$ cat src/rtl/call_button_conditioner.sv
`default_nettype none
// ============================================================================
// Module   : call_button_conditioner
// Purpose  : Synchronises and debounces eight elevator call buttons, emits
//            one-cycle request pulses, owns the call lamps and flags stuck
//            buttons. Optional macro LAMP_BLINK_EN blinks faulted lamps.
// Revision : 1.0 - initial release
// ============================================================================
module call_button_conditioner #(
    parameter int DEBOUNCE_CYCLES   = 16,
    parameter int STUCK_CYCLES      = 2000,
    parameter int BLINK_HALF_PERIOD = 25
) (
    input  logic       clk_i,
    input  logic       reset_ni,
    input  logic [7:0] btn_raw_i,
    input  logic [2:0] current_floor_i,
    input  logic       door_open_i,
    input  logic       fault_clr_i,
    output logic [7:0] req_o,
    output logic [7:0] lamp_o,
    output logic [7:0] fault_o,
    output logic       any_fault_o
);
    localparam int c_DEB_W  = $clog2(DEBOUNCE_CYCLES + 1);
    localparam int c_HOLD_W = $clog2(STUCK_CYCLES + 1);
    localparam logic [c_DEB_W-1:0]  c_DEB_LAST  = c_DEB_W'(DEBOUNCE_CYCLES - 1);
    localparam logic [c_DEB_W-1:0]  c_DEB_ONE   = c_DEB_W'(1);
    localparam logic [c_HOLD_W-1:0] c_HOLD_LAST = c_HOLD_W'(STUCK_CYCLES - 1);
    localparam logic [c_HOLD_W-1:0] c_HOLD_ONE  = c_HOLD_W'(1);

    typedef enum logic [2:0] {
        S_REL = 3'd0,
        S_DBP = 3'd1,
        S_PRS = 3'd2,
        S_DBR = 3'd3,
        S_STK = 3'd4
    } state_e;

    logic [7:0] sync1_q, sync_q;
    logic [7:0] w_serve, w_accept, w_stk_set;
    logic [7:0] req_q, req_d, lamp_q, lamp_d, fault_q, fault_d;
    logic       any_fault_q;

    always_ff @(posedge clk_i or negedge reset_ni) begin
        if (!reset_ni) begin
            sync1_q <= '0;
            sync_q  <= '0;
        end else begin
            sync1_q <= btn_raw_i;
            sync_q  <= sync1_q;
        end
    end

    always_comb begin
        w_serve                  = '0;
        w_serve[current_floor_i] = door_open_i;
    end

    for (genvar gi = 0; gi < 8; gi++) begin : g_floor
        state_e              state_q, state_d;
        logic [c_DEB_W-1:0]  deb_q, deb_d;
        logic [c_HOLD_W-1:0] hold_q, hold_d;
        logic                accept, stk_set;

        always_ff @(posedge clk_i or negedge reset_ni) begin
            if (!reset_ni) begin
                state_q <= S_REL;
                deb_q   <= '0;
                hold_q  <= '0;
            end else begin
                state_q <= state_d;
                deb_q   <= deb_d;
                hold_q  <= hold_d;
            end
        end

        always_comb begin
            state_d = state_q;
            deb_d   = deb_q;
            hold_d  = hold_q;
            accept  = 1'b0;
            stk_set = 1'b0;
            case (state_q)
                S_REL: begin
                    if (sync_q[gi]) begin
                        state_d = S_DBP;
                        deb_d   = '0;
                    end
                end
                S_DBP: begin
                    if (!sync_q[gi]) begin
                        state_d = S_REL;
                    end else if (deb_q >= c_DEB_LAST) begin
                        state_d = S_PRS;
                        hold_d  = '0;
                        accept  = 1'b1;
                    end else begin
                        deb_d = deb_q + c_DEB_ONE;
                    end
                end
                S_PRS: begin
                    if (!sync_q[gi]) begin
                        state_d = S_DBR;
                        deb_d   = '0;
                    end else if (hold_q >= c_HOLD_LAST) begin
                        state_d = S_STK;
                        deb_d   = '0;
                        stk_set = 1'b1;
                    end else begin
                        hold_d = hold_q + c_HOLD_ONE;
                    end
                end
                S_DBR: begin
                    // Hold time survives a release bounce so a chattering stuck button is still caught.
                    if (sync_q[gi]) begin
                        state_d = S_PRS;
                    end else if (deb_q >= c_DEB_LAST) begin
                        state_d = S_REL;
                    end else begin
                        deb_d = deb_q + c_DEB_ONE;
                    end
                end
                S_STK: begin
                    if (sync_q[gi]) begin
                        deb_d = '0;
                    end else if (deb_q >= c_DEB_LAST) begin
                        state_d = S_REL;
                    end else begin
                        deb_d = deb_q + c_DEB_ONE;
                    end
                end
                default: state_d = S_REL;
            endcase
        end

        assign w_accept[gi]  = accept;
        assign w_stk_set[gi] = stk_set;
    end

    // Lamps of faulted floors are dropped so a cleared fault does not leave a stale lamp blocking the next press.
    always_comb begin
        req_d   = w_accept & ~lamp_q & ~w_serve;
        fault_d = (fault_q & ~{8{fault_clr_i}}) | w_stk_set;
        lamp_d  = (lamp_q | req_q) & ~w_serve & ~fault_d;
    end

    always_ff @(posedge clk_i or negedge reset_ni) begin
        if (!reset_ni) begin
            req_q       <= '0;
            lamp_q      <= '0;
            fault_q     <= '0;
            any_fault_q <= 1'b0;
        end else begin
            req_q       <= req_d;
            lamp_q      <= lamp_d;
            fault_q     <= fault_d;
            any_fault_q <= |fault_d;
        end
    end

`ifdef LAMP_BLINK_EN
    localparam int c_BLINK_W = $clog2(BLINK_HALF_PERIOD + 1);
    localparam logic [c_BLINK_W-1:0] c_BLINK_LAST = c_BLINK_W'(BLINK_HALF_PERIOD - 1);
    localparam logic [c_BLINK_W-1:0] c_BLINK_ONE  = c_BLINK_W'(1);

    logic [c_BLINK_W-1:0] blink_cnt_q;
    logic                 blink_q;

    always_ff @(posedge clk_i or negedge reset_ni) begin
        if (!reset_ni) begin
            blink_cnt_q <= '0;
            blink_q     <= 1'b0;
        end else if (blink_cnt_q >= c_BLINK_LAST) begin
            blink_cnt_q <= '0;
            blink_q     <= ~blink_q;
        end else begin
            blink_cnt_q <= blink_cnt_q + c_BLINK_ONE;
        end
    end

    assign lamp_o = (lamp_q & ~fault_q) | (fault_q & {8{blink_q}});
`else
    assign lamp_o = lamp_q & ~fault_q;
`endif

    assign req_o       = req_q;
    assign fault_o     = fault_q;
    assign any_fault_o = any_fault_q;

endmodule
`default_nettype wire

$ cat config.mk
export PLATFORM = asap7
export DESIGN_NAME = call_button_conditioner
export DESIGN_NICKNAME = d
export VERILOG_FILES = /design/src/rtl/call_button_conditioner.sv
export SDC_FILE = /design/constraint.sdc
export NUM_CORES = 1
export LEC_CHECK = 0
export BUFFER_PORTS_ARGS = -buffer_cell BUFx2_ASAP7_75t_R
export CAP_MARGIN = 20
export CORE_ASPECT_RATIO = 0.5
export CORE_UTILIZATION = 30
export CORNER = TC
export DETAILED_ROUTE_END_ITERATION = 8
export PLACE_DENSITY = 0.5
export SLEW_MARGIN = 20
export SYNTH_ARGS = -nofsm -noshare
export SYNTH_HDL_FRONTEND = slang
export SYNTH_SLANG_ARGS = --single-unit
$ cat constraint.sdc
# times in ps, capacitances in fF
create_clock -name clk_i -period 320 [get_ports clk_i]
set_input_delay 32 -clock clk_i [delete_from_list [all_inputs] [get_ports clk_i]]
set_output_delay 32 -clock clk_i [all_outputs]
set_load 1 [all_outputs]
# ---- Word level (Yosys, flattened, before mapping)
# Index checks and enable logic that the tools add are counted.
dict set report classes {
  magnitude_cmp 18
  eq_ne 104
  bitwise_logic 14
  n_reduce_logical 50
  mux 226
  addsub 16
}
# cell n
set ops {}
lappend ops {{11-bit two-way mux} 32}
lappend ops {{5-bit two-way mux} 56}
lappend ops {{5-bit one-hot mux with 5 select lines} 8}
lappend ops {{3-bit two-way mux} 64}
lappend ops {{11-bit one-hot mux with 2 select lines} 8}
lappend ops {{3-bit one-hot mux with 5 select lines} 8}
lappend ops {{2-bit != test (second input constant)} 56}
lappend ops {{11-bit by 1-bit adder with 11-bit output (second input constant)} 8}
lappend ops {{11-bit greater-or-equal comparator (second input constant)} 8}
lappend ops {{5-bit AND reduction} 16}
lappend ops {{8-bit bitwise AND} 7}
lappend ops {{1-bit two-way mux} 49}
lappend ops {{3-bit by 2-bit equality test with 1-bit output (second input constant)} 16}
lappend ops {{3-bit != test (second input constant)} 16}
lappend ops {{5-bit by 1-bit adder with 5-bit output (second input constant)} 8}
lappend ops {{5-bit by 4-bit greater-or-equal comparator with 1-bit output (second input constant)} 8}
lappend ops {{8-bit inverter} 5}
lappend ops {{5-bit nonzero test} 8}
lappend ops {{4-bit AND reduction} 8}
lappend ops {{3-bit by 1-bit equality test with 1-bit output (second input constant)} 8}
lappend ops {{3-bit equality test (second input constant)} 8}
lappend ops {{3-bit zero test} 8}
lappend ops {{8-bit bitwise OR} 2}
lappend ops {{2-bit nonzero test} 8}
lappend ops {{5 further kinds} 5}
dict set report word_totals {
  regBits 193
  elab_cells 458
  in_bits 15
  output_inout_bits 25
}

# ---- Depth between registers and ports, before layout
# Gate-level depths: netlist of the first run.
dict set report logic_depth {
  depth_word 8
  mapped_depth 8
  depth_no_buf 5
}

# ---- Worst setup path before layout of the first run
# Ideal clock, no wire load.
dict set report synth_path {
  path_kind {register to register}
  startpoint {reg g_floor[0].hold_q[0]}
  endpoint {reg g_floor[0].hold_q[5]}
  path_slack_ps 5.8
  period_less_slack_ps 314.2
  stages_incl_launch_ff 9
  setup_ps 24.8
  t_required_ps 295.2
  t_arrival_ps 289.4
  path_buffers 3
  cell_sequence {DFFASRHQNx1 > OR4x1 > BUFx3 > AOI21x1 > AO221x1 > BUFx3 > BUFx3 > OAI21x1 > AOI21x1}
}
dict set report synth_between {
  elab_chain_len 4
  elab_cells_between_ends 7
  cone_classes {add/sub (1); order compare (1); eq/ne (1); mux (3); reduce/logical (1)}
}
# item line
set synth_rtl {}
lappend synth_rtl {{from (decl)} 63} ;# logic [c_HOLD_W-1:0] hold_q, hold_d;
lappend synth_rtl {{from (signal assigned)} 74} ;# hold_q <= hold_d;
lappend synth_rtl {{11-bit by 1-bit adder with 11-bit output} 111} ;# hold_d = hold_q + c_HOLD_ONE;
lappend synth_rtl {{11-bit two-way mux} 106} ;# end else if (hold_q >= c_HOLD_LAST) begin
lappend synth_rtl {{11-bit two-way mux} 103} ;# if (!sync_q[gi]) begin
lappend synth_rtl {{11-bit one-hot mux with 2 select lines} 84} ;# case (state_q)
# Parallel ways exist; a longest one is shown, timed or not. The select of a mux whose other input is x is not followed.
# A chain may end at the register's enable or synchronous reset.

# ---- Worst setup path in the final report of the first run
dict set report layout_path {
  startpoint {reg g_floor[2].hold_q[1]}
  endpoint {reg g_floor[2].hold_q[5]}
}
dict set report layout_between {
  elab_chain_len 4
  elab_cells_between_ends 7
  cone_classes {add/sub (1); order compare (1); eq/ne (1); mux (3); reduce/logical (1)}
}
# item line
set layout_rtl {}
lappend layout_rtl {{from (decl)} 63}
lappend layout_rtl {{from (signal assigned)} 74}
lappend layout_rtl {{11-bit by 1-bit adder with 11-bit output} 111}
lappend layout_rtl {{11-bit two-way mux} 106}
lappend layout_rtl {{11-bit two-way mux} 103}
lappend layout_rtl {{11-bit one-hot mux with 2 select lines} 84}
# Parallel ways exist; a longest one is shown, timed or not. The select of a mux whose other input is x is not followed.

==> flow_metrics.env, run 1 <==
export IMPL_outcome="finished clean"
export IMPL_setup_tns_ps=0
export IMPL_cts_hold_buffers=39
export IMPL_peakVddDrop_mv=4.51
export IMPL_cpMaxStageDelayCell="DFFASRHQNx1"
export IMPL_rows=60
export IMPL_yosys_warnings=1
export IMPL_area_growth_pct=17.7
export IMPL_max_slew_margin_rel=0.670
export IMPL_fp_dieArea_sq_um=641
export IMPL_grt_ovfl_total=0
export IMPL_drv_cap=0
export IMPL_max_clock_freq_ghz=3.28
export IMPL_crit_type="flip-flop to flip-flop"
export IMPL_diodes=0
export IMPL_synth_simple_area_share=0.226
export IMPL_post_cts_resized=0
export IMPL_hpwlAfterDp_microns=2290
export IMPL_rsz0062_at_grt="false"
export IMPL_cp_slowest_stage_delay_ps=73
export IMPL_clockRootBuffer="BUFx8"
export IMPL_path_cells="OR4x1 > AO21x1 > NOR3x1 > OA31x2 > OA21x2"
export IMPL_grt_pass1_wl_microns=5210
export IMPL_synthAdderAreaFrac=0
export IMPL_maxSlewViolCount=0
export IMPL_clock_sinks=193
export IMPL_place_congestion=0.568
export IMPL_holdPathEnd="sync1_q[0]"
export IMPL_m4_length_microns=141
export IMPL_cts_tree="built"
export IMPL_required_ps=379
export IMPL_first_global_vias=10600
export IMPL_clk_pin_slew_ps=15
export IMPL_yosysTopAreaCell="DFFASRHQNx1"
export IMPL_synth_cell_types=41
export IMPL_portBuffers=39
export IMPL_reg2reg_to="g_floor[2].hold_q[5]"
export IMPL_wl_per_cell_microns=2.00
export IMPL_synth_xor_area_frac=0.0119
export IMPL_cts_buffers_inserted=17
export IMPL_cts_max_level=4
export IMPL_syn_inst=1099
export IMPL_netlist_top_cells_area="DFFASRHQNx1 (45%), OAI21x1 (3.8%), INVx1 (3.5%), OA211x2 (3.2%), OR3x1 (3.1%)"
export IMPL_cts_setup_buffers=0
export IMPL_reg2reg_from="g_floor[2].hold_q[1]"
export IMPL_critical_path_peak_fanout=10
export IMPL_viasPerCell=7.35
export IMPL_final_hold_viol_count=0
export IMPL_p_leak_nw=138
export IMPL_track_usage=0.0603
export IMPL_setup_worst_path_end_class="flip-flop"
export IMPL_ys_top_cells_by_count="DFFASRHQNx1 (193), INVx1 (131), OR3x1 (58)"
export IMPL_holdPathStages=4
export IMPL_synth_async_sr_flop_share=1.00
export IMPL_synth_top_area_frac=0.453
export IMPL_clk_latency_ps=81
export IMPL_post_route_cells_drive_above_1_share=0.267
export IMPL_ys_seq_area_frac=0.453
export IMPL_wl_m3_microns=1640
export IMPL_top_level_ports=40
export IMPL_synth_comb_area_leader="compound AO/OA/AOI/OAI gates"
export IMPL_synth_compound_area_share=0.241
export IMPL_yosysMostFrequentCell="DFFASRHQNx1"
export IMPL_grt_max_degree=53
export IMPL_fin_hold_ws_ps=5.75
export IMPL_rr_worst_depth=5
export IMPL_min_from="btn_raw_i[0]"
export IMPL_critical_path_arrival_ps=364
export IMPL_final_period_utilization=0.953
export IMPL_synth_ff_type="DFFASRHQNx1"
export IMPL_regToRegSetupSlack_ps=15
export IMPL_power_density_mw_per_mm2=10100
export IMPL_netlist_area_sq_um=162
export IMPL_wl_m2_microns=1320
export IMPL_final_nets=1426
export IMPL_clockBufferDepth=2
export IMPL_synth_seq_cells=193
export IMPL_die_h_microns=18.4
export IMPL_period_needed_ps=305
export IMPL_drt_pass1_iterations=4
export IMPL_drtAntennaViolNets=0
export IMPL_vias=11600
export IMPL_start_kind="flip-flop"
export IMPL_die_x_microns=34.8
export IMPL_drc=0
export IMPL_worstMarginPinSlew_ps=106
export IMPL_setup_violations=0
export IMPL_skew_ps=7.02
export IMPL_initial_core_util=0.304
export IMPL_drtIter0Drc=258
export IMPL_avgSynthCellArea_sq_um=0.147
export IMPL_core_area_sq_um=531
export IMPL_wirelength_microns=3150
export IMPL_hold_class="input pin to flip-flop"
layout by cell type (no fill, tap or decap), types with 4 or more instances in the layout:
| cell | n |
|---|---|
| DFFASRHQNx1 | 193 |
| TIEHIx1 | 193 |
| INVx1 | 131 |
| BUFx3 | 81 |
| BUFx2 | 80 |
| OR3x1 | 58 |
| AO21x1 | 57 |
| AND3x1 | 54 |
| OAI21x1 | 53 |
| NOR2x1 | 46 |
| OA211x2 | 44 |
| AND2x2 | 41 |
| NAND2x1 | 40 |
| OA21x2 | 40 |
| OR4x1 | 38 |
| AOI21x1 | 38 |
| OR5x1 | 35 |
| AOI211x1 | 23 |
| OR2x2 | 22 |
| AND4x1 | 19 |
| BUFx16f | 16 |
| AND5x1 | 14 |
| AO221x1 | 12 |
| AO32x1 | 11 |
| AO31x2 | 10 |
| NOR3x1 | 9 |
| XNOR2x2 | 8 |
| OAI22x1 | 5 |
| AO22x1 | 4 |
| XOR2x2 | 4 |
| AOI22x1 | 4 |
| AOI221x1 | 4 |
| AO211x2 | 4 |
| INVx5 | 4 |
| BUFx6f | 4 |
report_power, final:
group	total [mW]	switching [mW]	internal (mW)
registers	0.661	0.0784	0.583
clock network	0.709	0.298	0.411
logic	0.556	0.301	0.255
total	1.93	0.677	1.25
area by class of cell:
type,instances,area (sq um)
fillers,2506,341
multi-input cells,708,77.4
flip-flops and latches,193,73.2
repair buffers,166,14.0
tie cells,193,8.44
clock buffers,22,6.04
inverters,132,5.82
well taps,151,4.40
clock inverters,10,0.919
worst max-delay path: cells and delay by family (launching register included):
family / cells / cell delay (ps)
DFF: 1 / 73
and+or+nand+nor: 2 / 98
AOI/OAI and AO/OA: 3 / 111
state kept, by name, indices dropped and copies added (netlist names):
register and flops:
g_floor.hold_q 88, g_floor.deb_q 40, g_floor.state_q 24, fault_o 8, lamp_q 8, req_o 8, sync1_q 8, sync_q 8
any_fault_o 1
how the worst max path moves through the flow:
| stage | startpoint | endpoint | slack, ps | cells after the start |
|---|---|---|---|---|
| final | g_floor[2].hold_q[1] | g_floor[2].hold_q[5] | 15 | 5 |
| after floorplan | g_floor[0].hold_q[0] | g_floor[0].hold_q[5] | 6 | 8 |
| after global placement | g_floor[2].hold_q[1] | g_floor[2].hold_q[10] | 19 | 6 |
| after global routing | g_floor[3].hold_q[1] | g_floor[3].hold_q[4] | 6 | 5 |
| after CTS | g_floor[2].hold_q[1] | g_floor[2].hold_q[5] | 14 | 5 |
| after detailed placement | g_floor[3].hold_q[1] | g_floor[3].hold_q[4] | 15 | 5 |
routing by layer:
layer / part of all wire / global-route usage / vias to the layer above
M1: - / - / 4401
M2: 0.42 / 0.143 / 6706
M3: 0.52 / 0.126 / 415
M4: 0.045 / 0.0120 / 62
M5: 0.019 / 0.0132 / 0
M6: 0 / 0 / 0
M7: 0 / 0 / -
logic make-up after synthesis:
logic type,Yosys count
AND/OR/NAND/NOR,381
buffers and inverters,197
flip-flops,193
other,1
AO/OA/AOI/OAI,315
XOR/XNOR,12
through the flow:
stage / area, sq um / cells / worst slack, ps / total power [mW] / utilization
after global placement: 180 / 1501 / 18.6 / 1.21 / 0.338
after CTS: 190 / 1572 / 14.1 / 1.94 / 0.357
final: 190 / 1575 / 15.1 / 1.93 / 0.358
after floorplan: 170 / 1291 / 5.77 / 1.12 / -
after global routing: 190 / 1575 / 5.89 / 2.00 / 0.358
after detailed placement: 180 / 1501 / 15.2 / 1.22 / 0.338
Note: power is estimated with default switching activity, not from simulation.
==> run 2: changes to the inputs <==
--- a/config.mk
+++ b/config.mk
@@ -7,11 +7,13 @@
 export LEC_CHECK = 0
 export BUFFER_PORTS_ARGS = -buffer_cell BUFx2_ASAP7_75t_R
 export CAP_MARGIN = 20
-export CORE_ASPECT_RATIO = 0.5
+export CORE_ASPECT_RATIO = 0.8
+export CORE_MARGIN = 2
 export CORE_UTILIZATION = 30
 export CORNER = TC
 export DETAILED_ROUTE_END_ITERATION = 8
 export PLACE_DENSITY = 0.5
+export REMOVE_ABC_BUFFERS = 1
 export SLEW_MARGIN = 20
 export SYNTH_ARGS = -nofsm -noshare
 export SYNTH_HDL_FRONTEND = slang
==> run 2 against run 1 <==
Utilization up 0.47 points. Die area up 16%. Largest cell class unchanged. Total power up 0.95%. Count of clock-buffer cells in the layout down 2. Fmax up 1.3%. Critical path depth unchanged.
==> flow_metrics.env, run 2 (synthesized netlist as in run 1, its figures left out) <==
export IMPL_required_ps=381
export IMPL_worst_slack_ps=18.9
export IMPL_rows=76
export IMPL_die_h_microns=24.8
export IMPL_setup_worst_path_end_class="flip-flop"
export IMPL_grt_ovfl_total=0
export IMPL_fp_dieArea_sq_um=741
export IMPL_skew_ps=8.29
export IMPL_regToRegSetupSlack_ps=19
export IMPL_fin_total_pwr_mw=1.94
export IMPL_crit_type="flip-flop to flip-flop"
export IMPL_max_slew_margin_rel=0.308
export IMPL_top_level_ports=40
export IMPL_wl_per_cell_microns=2.00
export IMPL_reg2reg_from="g_floor[2].hold_q[3]"
export IMPL_drt_pass1_iterations=6
export IMPL_critical_path_arrival_ps=362
export IMPL_start_kind="flip-flop"
export IMPL_cp_num_buf_inv=0
export IMPL_vias=11500
export IMPL_hpwlAfterDp_microns=2390
export IMPL_worstMarginPinSlew_ps=222
export IMPL_first_global_vias=10200
export IMPL_viasPerCell=7.07
export IMPL_dp_slack_ps=23.1
export IMPL_rr_worst_depth=5
export IMPL_hold_class="input pin to asynchronous set/reset pin"
export IMPL_cpMaxStageDelayCell="DFFASRHQNx1"
export IMPL_cts_max_level=4
export IMPL_drv_cap=0
export IMPL_path_cells="OR4x1 > AO21x1 > NOR3x1 > OA31x2 > OA21x2"
export IMPL_post_cts_resized=0
export IMPL_cts_setup_buffers=0
export IMPL_diodes=0
export IMPL_rsz0062_at_grt="false"
export IMPL_cp_slowest_stage_delay_ps=69
export IMPL_clockRootBuffer="BUFx8"
export IMPL_setup_violations=0
export IMPL_final_period_utilization=0.941
export IMPL_fillCellCount=2610
export IMPL_wl_m3_microns=1470
export IMPL_track_usage=0.0535
export IMPL_critical_path_depth=5
export IMPL_max_clock_freq_ghz=3.32
export IMPL_m4_length_microns=204
export IMPL_maxSlewViolCount=0
export IMPL_clockBufferDepth=2
export IMPL_drtIter0Drc=251
export IMPL_initial_core_util=0.304
export IMPL_area_growth_pct=19.2
export IMPL_peakVddDrop_mv=4.78
export IMPL_period_needed_ps=301
export IMPL_drtAntennaViolNets=0
export IMPL_clk_latency_ps=84
export IMPL_die_x_microns=29.9
export IMPL_critPathLaunch="g_floor[2].hold_q[3]"
export IMPL_cts_buffers_inserted=17
export IMPL_power_density_mw_per_mm2=10100
export IMPL_place_congestion=0.539
export IMPL_wirelength_microns=3270
export IMPL_final_nets=1441
export IMPL_fin_hold_ws_ps=8.33
export IMPL_cts_tree="built"
export IMPL_clock_sinks=193
export IMPL_largest_reg_flops=88
export IMPL_wl_m2_microns=1530
export IMPL_drc=0
export IMPL_p_leak_nw=140
export IMPL_final_hold_viol_count=0
export IMPL_grt_pass1_wl_microns=5200
export IMPL_critPathTopFamily="compound AO/OA/AOI/OAI gates"
export IMPL_utilization=0.363
export IMPL_grt_max_degree=45
export IMPL_post_route_cells_drive_above_1_share=0.274
export IMPL_clk_pin_slew_ps=15
export IMPL_layout_common_cells="DFFASRHQNx1 (193), TIEHIx1 (193), INVx1 (131)"
export IMPL_portBuffers=39
export IMPL_critical_path_peak_fanout=10
export IMPL_topRoutingLayerUsed="M5"
export IMPL_reg2reg_to="g_floor[2].hold_q[5]"
export IMPL_core_area_sq_um=531
export IMPL_top_register="g_floor.hold_q"
export IMPL_outcome="finished clean"
export IMPL_reg_largest_list="g_floor.hold_q: 88 flops, g_floor.deb_q: 40 flops, g_floor.state_q: 24 flops"
==> run 2: worst max-delay path by stage <==
stage                                      end  slack, ps
after global placement    g_floor[4].hold_q[9]         26
after CTS                 g_floor[4].hold_q[9]         19
final                     g_floor[2].hold_q[5]         19
after global routing      g_floor[4].hold_q[9]          9
after floorplan           g_floor[0].hold_q[4]        -27
after detailed placement  g_floor[3].hold_q[4]         23
==> run 2: cell type report <==
type / instances / area (sq um) / share of cell area
clock buffer: 20 / 5.79 / 0.0301
tie: 193 / 8.44 / 0.0438
inverter: 132 / 5.82 / 0.0302
tap: 191 / 5.57 / 0.0289
multi-input combinational: 708 / 77.4 / 0.402
timing repair buffer: 181 / 15.0 / 0.0780
sequential: 193 / 73.2 / 0.380
clock inverter: 12 / 1.37 / 0.00712
==> run 2: repair_timing <==
action / in CTS / in global routing
endpoints found under the setup margin: 0 / 0
hold buffers: 44 / 0
endpoints found under the hold margin: 61 / 0
==> run 2: worst reg2reg max path, stage delays in order (launching register included) <==
cell and delay, ps:
DFFASRHQNx1 69, OR4x1 55, AO21x1 43, NOR3x1 49, OA31x2 44, OA21x2 21
==> run 2: per-stage QoR <==
stage	cell area [sq um]	TNS (ps)	std cells
2_1_floorplan	165	-128	1226
3_3_place_gp	182	0	1554
3_5_place_dp	182	0	1554
4_1_cts	193	0	1630
5_1_grt	193	0	1630
6_report	193	0	1630
==> run 2: where the power goes <==
group          switching [mW]  total (mW)  internal [mW]
Sequential             0.0759       0.659          0.583
Combinational           0.306       0.570          0.263
Clock                   0.311       0.716          0.404
==> run 2: per-layer routing <==
layer  vias to the layer above  global-route usage
M1                        4431                   -
M7                           -                   0
M3                         380              0.0931
M6                           0                   0
M2                        6665               0.140
M5                           0              0.0145
M4                          47              0.0157
==> run 3: changes to the inputs <==
--- a/config.mk
+++ b/config.mk
@@ -5,6 +5,7 @@
 export SDC_FILE = /design/constraint.sdc
 export NUM_CORES = 1
 export LEC_CHECK = 0
+export ABC_AREA = 1
 export BUFFER_PORTS_ARGS = -buffer_cell BUFx2_ASAP7_75t_R
 export CAP_MARGIN = 20
 export CORE_ASPECT_RATIO = 0.8
==> run 3 against run 2 <==
Total power is 52% higher. Critical path depth is 2 higher. Fmax is 1.9% lower. Largest power group is now combinational logic. Critical path type unchanged. Setup slack worse by 5.8 ps. Global-route usage is 0.27 points lower. Final area is 11% higher.
==> flow_metrics.env, run 3 <==
export IMPL_outcome="finished clean"
export IMPL_reg_largest_list="g_floor.hold_q: 88 flops, g_floor.deb_q: 40 flops, g_floor.state_q: 24 flops"
export IMPL_cts_buffers_inserted=17
export IMPL_max_clock_freq_ghz=3.26
export IMPL_netlist_top_cells_area="DFFASRHQNx1 (40%), OAI21x1 (8.4%), NAND2x1 (8.1%), NOR2x1 (7.6%), AOI21x1 (5.4%)"
export IMPL_ys_seq_area_frac=0.403
export IMPL_clock_sinks=193
export IMPL_final_period_utilization=0.959
export IMPL_synth_cell_types=42
export IMPL_critical_path_peak_fanout=9
export IMPL_clk_latency_ps=83
export IMPL_place_congestion=0.550
export IMPL_path_cells="INVx1 > NAND2x1 > OR4x1 > NOR3x1 > NOR2x2 > INVx4 > OA21x2"
export IMPL_max_slew_margin_rel=0.413
export IMPL_ys_top_cells_by_count="INVx1 (218), DFFASRHQNx1 (193), NAND2x1 (169)"
export IMPL_hpwlAfterDp_microns=2550
export IMPL_regToRegSetupSlack_ps=13
export IMPL_rsz0062_at_grt="false"
export IMPL_required_ps=381
export IMPL_area_growth_pct=17.5
export IMPL_layout_common_cells="INVx1 (217), DFFASRHQNx1 (193), TIEHIx1 (193)"
export IMPL_dp_slack_ps=-7.19
export IMPL_wl_per_cell_microns=1.72
export IMPL_top_register="g_floor.hold_q"
export IMPL_cts_max_level=4
export IMPL_vias=12200
export IMPL_hold_class="input pin to asynchronous set/reset pin"
export IMPL_critical_path_arrival_ps=367
export IMPL_final_hold_viol_count=0
export IMPL_reg2reg_from="g_floor[2].hold_q[8]"
export IMPL_synth_seq_cells=193
export IMPL_worstMarginPinSlew_ps=188
export IMPL_post_route_cell_area_sq_um=213
export IMPL_yosysMostFrequentCell="INVx1"
export IMPL_die_x_microns=31.5
export IMPL_avgSynthCellArea_sq_um=0.131
export IMPL_clockRootBuffer="BUFx8"
export IMPL_critical_path_depth=7
export IMPL_drc=0
export IMPL_top_level_ports=40
export IMPL_grt_max_degree=47
export IMPL_die_h_microns=26.0
export IMPL_fp_dieArea_sq_um=819
export IMPL_reg2reg_to="g_floor[2].hold_q[0]"
export IMPL_synth_ff_type="DFFASRHQNx1"
export IMPL_core_area_sq_um=593
export IMPL_drtAntennaViolNets=0
export IMPL_grt_pass1_wl_microns=5560
export IMPL_critPathTopFamily="simple AND/OR/NAND/NOR gates"
export IMPL_worst_slack_ps=13.2
export IMPL_synth_async_sr_flop_share=1.00
export IMPL_start_kind="flip-flop"
export IMPL_clockBufferDepth=2
export IMPL_portBuffers=39
export IMPL_maxSlewViolCount=0
export IMPL_syn_inst=1386
export IMPL_critPathLaunch="g_floor[2].hold_q[8]"
export IMPL_synth_xor_area_frac=0.0238
export IMPL_crit_type="flip-flop to flip-flop"
export IMPL_skew_ps=7.52
export IMPL_wirelength_microns=3330
export IMPL_netlist_area_sq_um=182
export IMPL_grt_ovfl_total=0
export IMPL_initial_core_util=0.306
export IMPL_drt_pass1_iterations=3
export IMPL_synth_top_area_frac=0.403
export IMPL_viasPerCell=6.31
export IMPL_synth_compound_area_share=0.221
export IMPL_final_common_cell="INVx1"
export IMPL_place_area_sq_um=203
export IMPL_rr_worst_depth=7
export IMPL_first_global_vias=11400
export IMPL_yosysTopAreaCell="DFFASRHQNx1"
export IMPL_cts_tree="built"
export IMPL_p_leak_nw=158
export IMPL_setup_worst_path_end_class="flip-flop"
export IMPL_cpMaxStageDelayCell="DFFASRHQNx1"
export IMPL_rows=80
export IMPL_synth_simple_area_share=0.280
export IMPL_cp_slowest_stage_delay_ps=69
export IMPL_largest_reg_flops=88
export IMPL_track_usage=0.0508
export IMPL_clk_pin_slew_ps=15
export IMPL_diodes=0
export IMPL_crit_end="g_floor[2].hold_q[0]"
export IMPL_drtIter0Drc=252
export IMPL_cp_num_buf_inv=2
export IMPL_period_needed_ps=307
export IMPL_yosys_warnings=1
export IMPL_utilization=0.360
export IMPL_synth_comb_area_leader="simple AND/OR/NAND/NOR gates"
export IMPL_post_route_cells_drive_above_1_share=0.210
export IMPL_drv_cap=0
export IMPL_peakVddDrop_mv=6.08
export IMPL_setup_violations=0
export IMPL_synthAdderAreaFrac=0
export IMPL_power_density_mw_per_mm2=13800
export IMPL_final_nets=1736
==> run 3: worst min path at each step <==
| stage | from | to | depth (start not counted) |
|---|---|---|---|
| floorplan | reset_ni | any_fault_o | 0 |
| global placement | btn_raw_i[6] | sync1_q[6] | 1 |
| detailed placement | btn_raw_i[3] | sync1_q[3] | 1 |
| CTS | reset_ni | g_floor[7].hold_q[4] | 4 |
| global route | reset_ni | g_floor[7].hold_q[4] | 4 |
| finish | reset_ni | fault_o[5] | 4 |
==> run 3: metrics by stage <==
| stage | power, mW | hold WS (ps) | cells | setup TNS (ps) |
|---|---|---|---|---|
| floorplan | 2.00 | 10.8 | 1559 | -61.7 |
| finish | 2.95 | 11.5 | 1935 | 0 |
| CTS | 2.97 | 7.13 | 1930 | 0 |
| global route | 3.09 | 9.46 | 1935 | 0 |
| detailed placement | 2.22 | 37.5 | 1861 | -8.38 |
| global placement | 2.22 | 37.5 | 1861 | -1.78 |
==> run 3: per-layer routing <==
metal / global-route usage / wire [microns]
M2: 0.131 / 1570
M3: 0.0932 / 1530
M4: 0.0149 / 176
M5: 0.00923 / 51
M6: 0 / 0
M7: 0 / 0
==> run 3: area by class of cell <==
type | count | area [sq um]
Clock inverter | 14 | 1.92
Tie cell | 193 | 8.44
Sequential cell | 193 | 73.2
Tap cell | 201 | 5.86
Multi-Input combinational cell | 929 | 95.5
Inverter | 244 | 11.3
Clock buffer | 18 | 5.51
Timing Repair Buffer | 143 | 11.7
Fill cell | 2938 | 379
==> run 3: repair_timing <==
item                       in CTS  in global routing
setup endpoints to repair       2                 13
setup buffers                   0                  5
hold buffers                   37                  0
hold endpoints to repair       50                  0
pin swaps                       0                  2
gates resized for setup         1                  5
==> run 3: power breakdown <==
group	switching [mW]	total, mW	internal, mW
clock network	0.329	0.724	0.395
logic	0.888	1.45	0.567
registers	0.120	0.775	0.655
total	1.34	2.95	1.62
==> run 3: kinds of logic after synthesis <==
logic type / Yosys count
and+or+nand+nor: 538
AOI/OAI and AO/OA: 364
buffers and inverters: 263
DFF: 193
xor gates and xnor gates: 27
other: 1
==> run 3: worst reg2reg max path, delay by kind of cell, from the launching register on <==
kind | cells | stage delay (ps)
AO/OA/AOI/OAI | 1 | 28
buffers and inverters | 2 | 50
flip-flops | 1 | 69
AND/OR/NAND/NOR | 4 | 139
